File: config.mk
export PLATFORM = asap7
export DESIGN_NAME = car_queue_detector
export DESIGN_NICKNAME = d
export VERILOG_FILES = /design/src/rtl/car_queue_detector.sv
export SDC_FILE = /design/constraint.sdc
export NUM_CORES = 1
export LEC_CHECK = 0
export ABC_AREA = 1
export ABC_CLOCK_PERIOD_IN_PS = 270
export BUFFER_PORTS_ARGS = -buffer_cell BUFx2_ASAP7_75t_R
export CAP_MARGIN = 30
export CELL_PAD_IN_SITES_DETAIL_PLACEMENT = 0
export CELL_PAD_IN_SITES_GLOBAL_PLACEMENT = 1
export CORE_MARGIN = 1
export CORE_UTILIZATION = 41
export CORNER = WC
export CTS_CLUSTER_SIZE = 10
export DETAILED_ROUTE_END_ITERATION = 6
export PLACE_DENSITY_LB_ADDON = 0.2
export SLEW_MARGIN = 30
export SYNTH_ARGS = -nofsm -noshare
export SYNTH_HDL_FRONTEND = slang
export SYNTH_HIERARCHICAL = 1
export SYNTH_MINIMUM_KEEP_SIZE = 0
export SYNTH_SLANG_ARGS = --single-unit
File: constraint.sdc
# times in ps, capacitances in fF
create_clock -name clock -period 270 [get_ports clock]
set_input_delay 54 -clock clock [delete_from_list [all_inputs] [get_ports clock]]
set_output_delay 54 -clock clock [all_outputs]
set_load 0.5 [all_outputs]
File: src/rtl/car_queue_detector.sv
// ---------------------------------------------------------------------------
// car_queue_debounce
//   One loop-detector channel. The raw loop input is brought into the clock
//   domain through a two-flop synchronizer and then debounced. A level change
//   is accepted only after the synchronized level has disagreed with the
//   filtered level for DEBOUNCE consecutive edges. A one-cycle pulse is
//   registered when the filtered level rises.
//
//   Ports:
//     clock    : rising-edge clock
//     clear    : synchronous active-high reset
//     raw      : asynchronous loop detector level
//     rise_evt : registered one-cycle pulse on a filtered 0->1 transition
// ---------------------------------------------------------------------------
module car_queue_debounce #(
  parameter int DEBOUNCE = 3
) (
  input  logic clock,
  input  logic clear,
  input  logic raw,
  output logic rise_evt
);

  // The counter holds how many earlier edges already saw a disagreement, so
  // the DEBOUNCE-th disagreeing edge is the one that finds DEBOUNCE-1 here.
  localparam logic [3:0] DB_LAST = 4'(DEBOUNCE - 1);

  logic       sync_1;
  logic       sync_2;
  logic       filtered;
  logic [3:0] db_count;

  // Synchronizer, debounce qualification and event generation. Clearing
  // empties the whole pipeline, so a loop still occupied when clear drops is
  // seen afresh as a new rising edge.
  always_ff @(posedge clock) begin
    if (clear) begin
      sync_1   <= 1'b0;
      sync_2   <= 1'b0;
      filtered <= 1'b0;
      db_count <= 4'd0;
      rise_evt <= 1'b0;
    end else begin
      sync_1   <= raw;
      sync_2   <= sync_1;
      rise_evt <= 1'b0;
      if (sync_2 == filtered) begin
        db_count <= 4'd0;
      end else if (db_count == DB_LAST) begin
        filtered <= sync_2;
        db_count <= 4'd0;
        rise_evt <= sync_2;
      end else begin
        db_count <= db_count + 4'd1;
      end
    end
  end

endmodule

// ---------------------------------------------------------------------------
// car_queue_detector
//   Counts vehicles waiting on the country-road approach of a highway/country
//   road intersection. Arrivals are taken from a loop ahead of the stop line,
//   departures from a loop past it. The queue count drives the car-present
//   request X to the light controller. Sticky diagnostic flags record
//   overflow, underflow, departures against a red light and illegal light
//   codes from the controller.
//
//   Parameters:
//     DEBOUNCE : edges a new loop level must persist before acceptance (1..15)
//     MAX_CARS : saturation value of car_count (1..7)
//
//   Ports:
//     clock       : rising-edge clock
//     clear       : synchronous active-high reset
//     arrive_raw  : asynchronous approach loop detector
//     depart_raw  : asynchronous stop-line loop detector
//     cntry       : country-road light (0 RED, 1 YELLOW, 2 GREEN, 3 illegal)
//     X           : car-present request, high while car_count is nonzero
//     car_count   : vehicles currently queued
//     overflow    : sticky, arrival seen while already at MAX_CARS
//     underflow   : sticky, departure seen with an empty queue
//     red_run     : sticky, departure seen while the light was RED
//     illegal_sig : sticky, cntry code 3 observed
// ---------------------------------------------------------------------------
module car_queue_detector #(
  parameter int DEBOUNCE = 3,
  parameter int MAX_CARS = 7
) (
  input  logic       clock,
  input  logic       clear,
  input  logic       arrive_raw,
  input  logic       depart_raw,
  input  logic [1:0] cntry,
  output logic       X,
  output logic [2:0] car_count,
  output logic       overflow,
  output logic       underflow,
  output logic       red_run,
  output logic       illegal_sig
);

  localparam logic [2:0] MAX_COUNT     = 3'(MAX_CARS);
  localparam logic [1:0] CNTRY_RED     = 2'd0;
  localparam logic [1:0] CNTRY_ILLEGAL = 2'd3;

  logic       arrive_evt;
  logic       depart_evt;
  logic [2:0] count_next;
  logic       overflow_hit;
  logic       underflow_hit;

  car_queue_debounce #(.DEBOUNCE(DEBOUNCE)) u_arrive (
    .clock    (clock),
    .clear    (clear),
    .raw      (arrive_raw),
    .rise_evt (arrive_evt)
  );

  car_queue_debounce #(.DEBOUNCE(DEBOUNCE)) u_depart (
    .clock    (clock),
    .clear    (clear),
    .raw      (depart_raw),
    .rise_evt (depart_evt)
  );

  // Next queue count. A simultaneous arrival and departure cancel out and
  // are never treated as an overflow or underflow, whatever the count is.
  always_comb begin
    count_next    = car_count;
    overflow_hit  = 1'b0;
    underflow_hit = 1'b0;
    if (arrive_evt && !depart_evt) begin
      if (car_count == MAX_COUNT) begin
        overflow_hit = 1'b1;
      end else begin
        count_next = car_count + 3'd1;
      end
    end else if (depart_evt && !arrive_evt) begin
      if (car_count == 3'd0) begin
        underflow_hit = 1'b1;
      end else begin
        count_next = car_count - 3'd1;
      end
    end
  end

  // Queue count and sticky diagnostic flags; only clear can drop a flag.
  always_ff @(posedge clock) begin
    if (clear) begin
      car_count   <= 3'd0;
      overflow    <= 1'b0;
      underflow   <= 1'b0;
      red_run     <= 1'b0;
      illegal_sig <= 1'b0;
    end else begin
      car_count <= count_next;
      if (overflow_hit) begin
        overflow <= 1'b1;
      end
      if (underflow_hit) begin
        underflow <= 1'b1;
      end
      if (depart_evt && (cntry == CNTRY_RED)) begin
        red_run <= 1'b1;
      end
      if (cntry == CNTRY_ILLEGAL) begin
        illegal_sig <= 1'b1;
      end
    end
  end

  // The request comes straight off the count register, so the controller
  // never sees a combinational path from the loop inputs.
  assign X = (car_count != 3'd0);

endmodule

== Word-level counts from Yosys, hierarchy flattened ==
Cells that the tools add are included.

* Bits of input ports: 6
* Register bits after elaboration: 23
* Output and inout port bits: 8

* Bitwise logic cells: 4
* Equal/unequal tests: 8
* Multiplexer cells: 9
* Reduce and logical (&&, ||, !) cells: 16
* Add/subtract/negate cells: 4

{| class="wikitable"
|+ Operator list
! cell !! number
|-
| $mux 3 || 4
|-
| $reduce_or 3->1 || 4
|-
| $add 4x1->4 const B || 2
|-
| $eq 4x2->1 const B || 2
|-
| $mux 1 || 5
|-
| $ne 2x2->1 const B || 2
|-
| $not 1->1 || 4
|-
| $reduce_and 2->1 || 2
|-
| $add 3x1->3 const B || 1
|-
| $eq 3x3->1 const B || 1
|-
| $logic_and 1x1->1 || 3
|-
| $logic_not 3->1 || 1
|-
| $reduce_and 3->1 || 1
|-
| $reduce_bool 3->1 || 1
|-
| $sub 3x1->3 const B || 1
|-
| $eq 1x1->1 || 2
|-
| $eq 2x2->1 const B || 1
|-
| $logic_not 1->1 || 2
|-
| $logic_not 2->1 || 1
|-
| $reduce_bool 2->1 || 1
|}

== Longest topological paths before layout ==
Gate-level depths: netlist of the first run.

* Depth after elaboration: 4
* Depth in mapped cells: 7

== Cells and area by module ==
Netlist of the first run, hierarchy kept.

{| class="wikitable"
|+ By module, submodules not included
! module !! cells each !! area each (um2) !! times used
|-
| car_queue_debounce || 42 || 5.642 || 2
|-
| car_queue_detector || 49 || 6.065 || 1
|}

== Worst setup path after synthesis of the first run ==
OpenSTA, ideal clock, no wires.

* Path kind: register -> register
* Start: register u_depart.rise_evt
* End: register car_count[2]
* Required time: 240.0 ps
* Arrival time: 251.4 ps
* Buffers on the path: 0
* Setup time: 30.0 ps
* Setup slack: -11.4 ps
* Stages on the path, launching flop included: 8
* Path through: DFFHQNx1 INVx1 INVx3 NOR2x1 OAI21x1 NAND2x2 AOI21x1 NOR3x1

* Cells in the longest elaborated chain, start to end: 4

{| class="wikitable"
|+ RTL lines
! item !! RTL line !! RTL
|-
| start, declared || 21 || <nowiki>output logic rise_evt</nowiki>
|-
| start signal, assigned || 52 || <nowiki>rise_evt <= sync_2;</nowiki>
|-
| $logic_not 1->1 || 134 || <nowiki>if (arrive_evt && !depart_evt) begin</nowiki>
|-
| $logic_and 1x1->1 || 134 ||
|-
| $ne 2x2->1 (no line) / $reduce_bool 2->1 (equally long branches) || n/a ||
|-
| $reduce_and 3->1 (no line) || n/a ||
|-
| end signal, assigned || 158 || <nowiki>car_count <= count_next;</nowiki>
|-
| end, declared || 97 || <nowiki>output logic [2:0] car_count,</nowiki>
|}

Several ways; a longest one is shown, not always the timed one.
A chain may end at the register's enable or synchronous reset.

== Worst setup path after layout of the first run ==
* Start: register car_count[0]
* End: output X

* Cells in the longest elaborated chain, start to end: 1

{| class="wikitable"
|+ RTL lines
! item !! RTL line !! RTL
|-
| $reduce_bool 3->1 || 176 || <nowiki>assign X = (car_count != 3'd0);</nowiki>
|-
| end, declared || 96 || <nowiki>output logic X,</nowiki>
|}

Every way passes these cells.

==> metrics, run 1 <==
pwr/cell area roughly 5900 mW/mm2; Worst setup SP type flop; I/O pins 14; Hold Crit Class in -> reg; Psw 0.0000284 W; Std-Cell Rows 23; Yosys warning count 34; hold slack ~7.3 ps; CTS Buffer Depth 2; crit path max fanout 2; Die H around 8.5 um; Worst-Margin Slew slightly below 80 ps; grt total ovfl 0; CP Class reg -> out; CP startpoint car_count[0]$_SDFFE_PP0P_; synthesized flop and latch total 23; mapped cell area 17.4 um2; combinational share of power 0.058; slew margin rel. 0.757; worst reg-to-reg setup slack -35 ps; Clock power frac 0.338; failing checks negative setup slack; M4 Wirelength between 15 and 20 um; status finished, violations left; DRC errors left 0; core area roughly 40 um2; Peak Freq between 3000 and 4000 MHz; largest net degree at the start of global routing 14; xor/xnor share of the synthesized area 0.0471; Final Skew 8.70 ps; Detail Route Antenna Nets 0; post-detail-place hpwl between 150 and 200 um; share of post-route cells with drive strength above 1 0.503; H-tree depth 1; GRT Total Usage 0.0459; nets between 150 and 200; Via-to-Cell Ratio 4.81; CP arrival approximately 260 ps; Max Cap Viol 0; Seq pwr share 0.604; Worst R2R Start car_count[1]$_SDFFE_PP0P_; Crit. End Element primary output; adder-cell area share of the yosys netlist 0; WL M2 around 90 um; Synth area leader DFFHQNx1; Compound-Gate Fraction of Synth Area 0.135; Num Clock Sinks 23; Final Hold Fails 0; Yosys cell types 22; P_leak 342 nW; TritonCTS clock tree done; total CTS buffers 3; first-pass GRT wire length between 400 and 500 um; TNS Setup -268 ps; switching share of total power 0.213; critical-path cell list NAND2x1 -> NOR2x2 -> INVx2 -> BUFx3; Routed WL per cell 1.09 um; crit path max-delay cell type DFFHQNx1; antenna cells 0; Die Width 8.51 um; main combinational cell family by area after synthesis simple AND/OR/NAND/NOR gates; worst vdd ir approximately 0.0019 V; DR top layer M5; area delta synth->final 30.6%; Reg clk slew, reported paths between 60 and 70 ps; initial drt markers 10; Hold Crit Start cntry[0]; crit share post-route 1.18; Syn Nets between 100 and 150; CP max stage delay slightly below 100 ps; Total Power about 0.00013 W; max-slew violations 0; top-area cell type share of the netlist area 0.387; die area roughly 72 um2; delay-heaviest family, CP flip-flops; RD Place Congestion 0.507; crit path time final 319 ps; Via Count 1072; Buf+Inv Stages, Crit Path 2; final wirelength approximately 240 um; Syn Area/Cell 0.130 um2; Initial Util 0.435; root buffer cell BUFx2; Final WS setup -48.8 ps; M3 Wirelength about 130 um; area share of and/or/nand/nor cells after synthesis 0.342; worst skew pair latency 73 ps; vias in the first global route about 1100; CP Data Required Time between 200 and 250 ps; Int Pwr 0.000105 W; fill cell count 236; buffers added on ports 13; Seq/Total Area, Yosys 0.387; Post-Synthesis Cells around 130; main area contributors after synthesis DFFHQNx1 39%, NOR2x1 8.1%, NAND2x2 6.7%; Setup violations, final 7; TritonRoute pass-1 iters 2; RSZ-0062 raised after global routing yes
-- worst paths after layout --
kind,to,depth (start not counted)
setup / recovery,X,4
hold / removal,red_run$_SDFFE_PP0P_,3
setup reg to reg,car_count[2]$_SDFFE_PP0P_,8
hold reg to reg,u_arrive/sync_2$_SDFF_PP0_,1
-- sequential cells by signal (all words and copies together) (netlist names) --
signal,cells
u_arrive/db_count,4
u_depart/db_count,4
car_count,3
illegal_sig,1
overflow,1
red_run,1
u_arrive/filtered,1
u_arrive/rise_evt,1
u_arrive/sync_1,1
u_arrive/sync_2,1
u_depart/filtered,1
u_depart/rise_evt,1
u_depart/sync_1,1
u_depart/sync_2,1
underflow,1
-- kinds of logic after synthesis --
logic type	Yosys count
compound gates	21
xor+xnor	5
simple gates	55
flops	23
buf+inv	29
-- power by group through the flow --
stage / clock network [W] / registers [W] / logic (W)
floorplan: 0 / 0.0000839 / 0.00000373
global placement: 0 / 0.0000840 / 0.00000664
detailed placement: 0 / 0.0000840 / 0.00000666
CTS: 0.0000459 / 0.0000806 / 0.00000710
global route: 0.0000484 / 0.0000807 / 0.00000811
finish: 0.0000451 / 0.0000806 / 0.00000769
-- cells in the mapped netlist (all sizes together) --
master  count
NOR2       23
AO21        3
AND5        1
AND3        1
AOI21      10
OR3         1
DFFHQN     23
AND2        8
OA21        1
NAND3       2
NAND2      18
OAI21       7
INV        29
XOR2        5
NOR3        1
-- metal layers --
| metal | up-vias | track usage |
|---|---|---|
| M1 | 485 | - |
| M2 | 563 | 0.0852 |
| M3 | 22 | 0.105 |
| M4 | 2 | 0.0179 |
| M5 | 0 | 0.0131 |
| M6 | 0 | 0 |
| M7 | - | 0 |
-- stage by stage --
stage | cell area, um2 | worst slack [ps] | instances | util
after detailed placement | 20.5 | -15.1 | 202 | 0.513
after global placement | 20.5 | -14.8 | 202 | 0.513
after global routing | 22.7 | -63.3 | 223 | 0.568
after CTS | 21.9 | -52.1 | 216 | 0.550
final | 22.7 | -48.8 | 223 | 0.568
after floorplan | 17.4 | -8.69 | 133 | -
-- layout by cell type (no fill, tap or decap), drive strengths merged --
cell type  synthesis  final
AND2               8      8
NOR3               1      1
AND5               1      1
DFFHQN            23     23
AO21               3      3
XOR2               5      5
NOR2              23     23
INV               29     29
OR3                1      1
AOI21             10     10
NAND2             18     18
BUF                0     44
OA21               1      1
OAI21              7      7
AND3               1      1
NAND3              2      2
-- tightest hold or removal path, delay by kind of cell --
kind                   cells  cell delay [ps]
and+or+nand+nor            1               24
buffers and inverters      1               21
AOI/OAI and AO/OA          1               13
-- timing repair --
| item | in CTS | in global routing |
|---|---|---|
| hold buffers | 2 | 1 |
| pin swaps | 8 | 4 |
| setup buffers | 8 | 6 |
| endpoints found under the hold margin | 2 | 1 |
| endpoints found under the setup margin | 9 | 16 |
| resized for setup | 10 | 7 |
-- final cells by class --
cell class | instances | area, um2 | share of cell area
clock buffer | 4 | 0.423 | 0.0187
inverter | 29 | 1.59 | 0.0701
multi-input combinational | 81 | 9.27 | 0.409
sequential | 23 | 6.71 | 0.296
tap | 46 | 1.34 | 0.0592
timing repair buffer | 40 | 3.32 | 0.147
(Power assumes the default switching activity.)
==> run 2, diff against run 1 <==
--- a/config.mk
+++ b/config.mk
@@ -6,7 +6,7 @@
 export NUM_CORES = 1
 export LEC_CHECK = 0
 export ABC_AREA = 1
-export ABC_CLOCK_PERIOD_IN_PS = 270
+export ABC_CLOCK_PERIOD_IN_PS = 287
 export BUFFER_PORTS_ARGS = -buffer_cell BUFx2_ASAP7_75t_R
 export CAP_MARGIN = 30
 export CELL_PAD_IN_SITES_DETAIL_PLACEMENT = 0
==> constraint.sdc (replaced) <==
# times in ps, capacitances in fF
create_clock -name clock -period 287 [get_ports clock]
set_input_delay 57.4 -clock clock [delete_from_list [all_inputs] [get_ports clock]]
set_output_delay 57.4 -clock clock [all_outputs]
set_load 0.5 [all_outputs]
==> run 2 against run 1 <==
Net effect: the run still ends with negative setup slack unresolved; first-iteration DRC count shrank 20%; largest cell class unchanged; register-to-register slack gained 10 ps; design area grew 1.4%; critical path type unchanged; power shrank 6.4%; cell count shrank 1.8%; largest power group unchanged; combinational power shrank 13%.
==> metrics, run 2 (synthesized netlist as in run 1, its figures left out) <==
Final Skew 7.65 ps (-1.05 ps); GRT Total Usage 0.0459 (+0.0000759); Via Count 1055 (-1.6%); area delta synth->final 32.4%; CP arrival 272 ps (+7 ps); final non-filler cell total 219 (-1.8%); final wirelength 241 um (-0.82%); core area 39.9 um2 (unchanged); sequential cell area 6.71 um2 (unchanged); most frequent cells in the layout 24 x BUFx2, 23 x DFFHQNx1, 17 x INVx1; vias in the first global route 1087 (+3.0%); TritonCTS clock tree done; Routed WL per cell 1.10 um (+0.99%); crit path max fanout 2 (unchanged); Final Core Density 0.576 (+0.00804); nets 180 (-2.2%); CP Data Required Time 230 ps (+14 ps); Detail Route Antenna Nets 0 (unchanged); Worst-Margin Slew 86.3 ps (+8.48 ps); CP max stage delay 115 ps (+19 ps); fill cell count 201 (-15%); Worst R2R Start car_count[1]$_SDFFE_PP0P_; Hold Crit Class in -> reg; Max Cap Viol 0 (unchanged); share of post-route cells with drive strength above 1 0.474 (-0.0288); post-detail-place hpwl 189 um (-1.6%); grt total ovfl 0 (unchanged); critical-path cell list INVx6 -> NOR2x1 -> INVx1 -> BUFx3; P_leak 374 nW (+9.4%); RSZ-0062 raised after global routing yes; Hold Crit Start clear; crit path time final between 300 and 400 ps; failing checks negative setup slack; status finished, violations left; top flop regs u_arrive/db_count: 4 flops, u_depart/db_count: 4 flops, car_count: 3 flops; Inst Count DP 199 (-1.5%); Initial Util 0.435 (unchanged); crit share post-route 1.15; CP Class reg -> out; RD Place Congestion 0.529 (+4.4%); antenna cells 0 (unchanged); pwr/cell area 5440 mW/mm2 (-7.7%); die area 72.3 um2 (unchanged); Die Width 8.51 um (unchanged); H-tree depth 1 (unchanged); I/O pins 14 (unchanged); TritonRoute pass-1 iters 2 (unchanged); largest net degree at the start of global routing 14 (unchanged); Crit. End Element primary output; buffers added on ports 13 (unchanged); Via-to-Cell Ratio 4.82 (+0.21%); Final Hold Fails 0 (unchanged); Die H 8.51 um (unchanged); initial drt markers 8 (-2); root buffer cell BUFx2; multi-input logic area 9.21 um2 (-0.63%); Reg clk slew, reported paths 58 ps (-6 ps); worst vdd ir 0.00178 V (-8.3%); Num Clock Sinks 23 (unchanged); Final WS setup -42.5 ps (+6.35 ps); CTS Buffer Depth 2 (unchanged); Worst setup SP type flop; Peak Freq ~3000 MHz; most common cell after layout, fill and taps aside BUFx2; first-pass GRT wire length 409 um (-1.7%); max-slew violations 0 (unchanged); Setup violations, final 7 (unchanged); TNS Setup -201 ps (+67.1 ps); total CTS buffers 3 (unchanged); Std-Cell Rows 23 (unchanged); crit path max-delay cell type DFFHQNx1; slew margin rel. 0.730 (-0.0265); DRC errors left 0 (unchanged); worst skew pair latency 72 ps (about the same); CP startpoint car_count[1]$_SDFFE_PP0P_; Total Power 0.000125 W (-6.4%)
-- run 2: cell count changes in the layout (fill, tap and decap cells not counted), sizes merged --
cell,delta
BUF,-4
-- run 2: metal layers --
layer  share of wire  wire length (um)  vias to the layer above  GRT usage
M7                 0                 0                        -          0
M6                 0                 0                        0          0
M5             0.012                 3                        0     0.0169
M1                 -                 -                      476          -
M3              0.53               128                       29      0.104
M4             0.071                17                        4     0.0185
M2              0.38                91                      546     0.0828
-- run 2: cell type report --
type | instances | share of cell area
well taps | 46 | 0.0584
clock buffers | 4 | 0.0184
multi-input cells | 81 | 0.401
repair buffers | 36 | 0.162
flip-flops and latches | 23 | 0.292
inverters | 29 | 0.0685
-- run 2: final timing paths --
path,to,cells after the start,slack (ps)
setup / recovery,X,4,-42
hold / removal,u_arrive/filtered$_SDFFE_PP0P_,2,8
setup reg to reg,car_count[2]$_SDFFE_PP0P_,8,-24
hold reg to reg,u_arrive/sync_2$_SDFF_PP0_,1,69
-- run 2: power by group --
| group | switching [W] | leakage [nW] | total [W] | internal (W) |
|---|---|---|---|---|
| sequential | 0.000000701 | 59.2 | 0.0000758 | 0.0000751 |
| combinational | 0.00000337 | 308 | 0.00000669 | 0.00000300 |
| clock | 0.0000225 | 7.07 | 0.0000424 | 0.0000199 |
| total | 0.0000265 | 374 | 0.000125 | 0.0000980 |
-- run 2: what timing repair did --
item                                   in CTS  in global routing
hold buffers                                2                  0
gates cloned                                0                  0
setup buffers                              12                  4
pin swaps                                   7                  8
gates resized for setup                    19                  8
setup endpoints to repair                   7                  9
endpoints found under the hold margin       2                  0
-- run 2: worst max-delay path, delay by kind of cell (launching register included) --
family	cells	cell delay [ps]
flip-flops	1	115
AND/OR/NAND/NOR	1	22
buffers and inverters	3	63
-- run 2: stage by stage --
stage          hold WS, ps  cell area [um2]  worst slack [ps]
5_1_grt               6.46             23.0             -52.1
4_1_cts               7.26             22.4             -39.7
3_5_place_dp          72.5             20.2             -3.86
2_1_floorplan         48.7             17.4              5.64
6_report              8.28             23.0             -42.5
3_3_place_gp          71.8             20.2             -1.20
==> run 3, diff against run 2 <==
--- a/config.mk
+++ b/config.mk
@@ -5,14 +5,13 @@
 export SDC_FILE = /design/constraint.sdc
 export NUM_CORES = 1
 export LEC_CHECK = 0
-export ABC_AREA = 1
 export ABC_CLOCK_PERIOD_IN_PS = 287
 export BUFFER_PORTS_ARGS = -buffer_cell BUFx2_ASAP7_75t_R
 export CAP_MARGIN = 30
 export CELL_PAD_IN_SITES_DETAIL_PLACEMENT = 0
 export CELL_PAD_IN_SITES_GLOBAL_PLACEMENT = 1
 export CORE_MARGIN = 1
-export CORE_UTILIZATION = 41
+export CORE_UTILIZATION = 40
 export CORNER = WC
 export CTS_CLUSTER_SIZE = 10
 export DETAILED_ROUTE_END_ITERATION = 6
==> run 3 against run 2 <==
Net effect: the run still ends with negative setup slack unresolved; clock skew is 1.4 ps lower; via count is 6.7% lower; register-to-register slack better by 3 ps; hold slack better by 5.5 ps; combinational power is 11% lower; global-route usage hardly changed; first-iteration DRC count is 13% lower; non-clock buffer count is 9 lower; sequential power hardly changed; cell count is 15% lower; sequential cell count stayed put; power is 0.92% lower; critical path type unchanged; critical endpoint unchanged.
==> metrics, run 3 <==
Reg clk slew, reported paths 60 ps (about the same); largest net degree at the start of global routing 14 (unchanged); TritonRoute pass-1 iters 2 (unchanged); Syn Area/Cell 0.129 um2 (-1.1%); Top FF cell, synth DFFHQNx1; Detail Route Antenna Nets 0 (unchanged); RSZ-0062 raised after global routing yes; status finished, violations left; worst reg-to-reg setup slack -21 ps (+3 ps); r2r worst-path depth 5 (-3); Routed WL per cell 1.21 um (+10%); Initial Util 0.413 (-0.0216); Peak Freq 3000 MHz (-1.2%); Die H 8.09 um (-4.9%); failing checks negative setup slack; I/O pins 14 (unchanged); Post-Synthesis Cells 115 (-14%); Yosys cell types 20 (-9.1%); grt total ovfl 0 (unchanged); die area 65.5 um2 (-9.5%); Worst-Margin Slew 83.1 ps (-3.22 ps); P_leak 267 nW (-29%); FFs w/ async S/R, synth 0 (unchanged); CP arrival 276 ps (+4 ps); max-slew violations 0 (unchanged); CP max stage delay 92 ps (-22 ps); most frequent cells in the layout 23 x DFFHQNx1, 23 x BUFx2, 18 x INVx1; cell count of the worst hold path 3 (+1); Final Skew 6.27 ps (-1.38 ps); first-pass GRT wire length 395 um (-3.4%); antenna cells 0 (unchanged); H-tree depth 1 (unchanged); crit share post-route 1.16 (+0.0144); worst skew pair latency 71 ps (-2 ps); core area 35.9 um2 (-10%); Worst R2R Start car_count[1]$_SDFFE_PP0P_; Hold Crit Class in -> reg; TNS Setup -158 ps (+42.8 ps); Via-to-Cell Ratio 5.26 (+9.2%); post-detail-place hpwl 169 um (-10%); most frequent cell after synthesis DFFHQNx1; Syn Nets 121 (-13%); pwr/cell area 6720 mW/mm2 (+24%); CP startpoint car_count[0]$_SDFFE_PP0P_; Final WS setup -46.6 ps (-4.13 ps); synthesized flop and latch total 23 (unchanged); WL M2 97 um (+6.6%); Crit. End Element primary output; total CTS buffers 3 (unchanged); Die Width 8.09 um (-4.9%); Hold Crit Start cntry[0]; Via Count 984 (-6.7%); Final Core Density 0.513 (-0.0632); crit path max-delay cell type DFFHQNx1; Final Hold Fails 0 (unchanged); GRT Total Usage 0.0458 (-0.000114); end of the worst register-to-register path car_count[0]$_SDFFE_PP0P_; final wirelength 227 um (-5.8%); critical-path cell list BUFx3 -> AND3x1 -> INVx1 -> BUFx3; initial drt markers 7 (-1); Max Cap Viol 0 (unchanged); CP Class reg -> out; TritonCTS clock tree done; synth cell count leaders 23 x DFFHQNx1, 20 x INVx1, 13 x AND3x1, 9 x OR3x1, 8 x AND2x2; Num Clock Sinks 23 (unchanged); CTS Buffer Depth 2 (unchanged); Std-Cell Rows 22 (-4.3%); root buffer cell BUFx2; Seq/Total Area, Yosys 0.452 (+0.0653); top-area cell type share of the netlist area 0.452 (+0.0653); DRC errors left 0 (unchanged); slew margin rel. 0.740 (+0.0101); hold slack 13.8 ps (+5.53 ps); nets 150 (-17%); share of post-route cells with drive strength above 1 0.462 (-0.0124); top flop regs u_arrive/db_count: 4 flops, u_depart/db_count: 4 flops, car_count: 3 flops; RD Place Congestion 0.512 (-3.2%); Endpoint, Worst Hold red_run$_SDFFE_PP0P_; Setup violations, final 7 (unchanged); crit path time final 334 ps (+4.13 ps); area delta synth->final 24.1%; CP Data Required Time 230 ps (about the same); M3 Wirelength 111 um (-13%); vias in the first global route 966 (-11%); mapped cell area 14.8 um2 (-14%); crit path max fanout 2 (unchanged); M4 Wirelength 14 um (-18%); Synth area leader DFFHQNx1; worst vdd ir 0.00197 V (+10%); Yosys warning count 34 (unchanged); most frequent CP cell BUFx3; main area contributors after synthesis DFFHQNx1 45%, AND3x1 7.7%, INVx1 5.9%; Worst setup SP type flop; buffers added on ports 13 (unchanged)
[run 3: cells by family (layout without fill, tap and decap cells)]
logic type,count (synthesis),count (layout),share of synthesized area
XOR/XNOR,7,7,0.0756
buffers and inverters,30,58,0.115
AND/OR/NAND/NOR,41,41,0.258
flip-flops,23,23,0.452
AO/OA/AOI/OAI,14,14,0.0992
[run 3: power by group]
part           switching [W]  internal (W)
combinational     0.00000254    0.00000322
sequential       0.000000764     0.0000751
clock              0.0000219     0.0000199
[run 3: timing repair]
action	4_1_cts	5_1_grt
gates resized for setup	6	0
endpoints found under the setup margin	7	7
setup buffers	7	0
gates cloned	0	0
pin swaps	0	2
endpoints found under the hold margin	0	2
hold buffers	0	2
[run 3: worst max path at each step]
stage / to / slack, ps
2_1_floorplan: car_count[0]$_SDFFE_PP0P_ / 1
3_3_place_gp: car_count[1]$_SDFFE_PP0P_ / 5
3_5_place_dp: car_count[1]$_SDFFE_PP0P_ / 3
4_1_cts: X / -50
5_1_grt: X / -61
6_report: X / -47
[run 3: area by class of cell]
| type | instances | area [um2] |
|---|---|---|
| Clock buffer | 4 | 0.423 |
| Fill cell | 187 | 17.5 |
| Inverter | 27 | 1.39 |
| Multi-Input combinational cell | 62 | 6.43 |
| Sequential cell | 23 | 6.71 |
| Tap cell | 44 | 1.28 |
| Timing Repair Buffer | 27 | 2.19 |
[run 3: critical path: cells and delay by family (launching register included)]
kind | cells | cell delay, ps
simple gates | 1 | 41
flops | 1 | 92
buf+inv | 3 | 72
[run 3: metal layers]
layer | track usage | up-vias | part of all wire
M4 | 0.0187 | 8 | 0.062
M2 | 0.100 | 513 | 0.43
M7 | 0 | - | 0
M3 | 0.0912 | 33 | 0.49
M6 | 0 | 0 | 0
M1 | - | 430 | -
M5 | 0.0131 | 0 | 0.018
[run 3: through the flow]
step	cell area, um2	instances	total power [W]	worst slack [ps]
6_report	18.4	187	0.000124	-46.6
5_1_grt	18.4	187	0.000127	-61.5
4_1_cts	18.3	185	0.000125	-49.6
3_5_place_dp	17.2	174	0.0000848	3.49
3_3_place_gp	17.2	174	0.0000847	4.82
2_1_floorplan	14.9	115	0.0000829	0.998
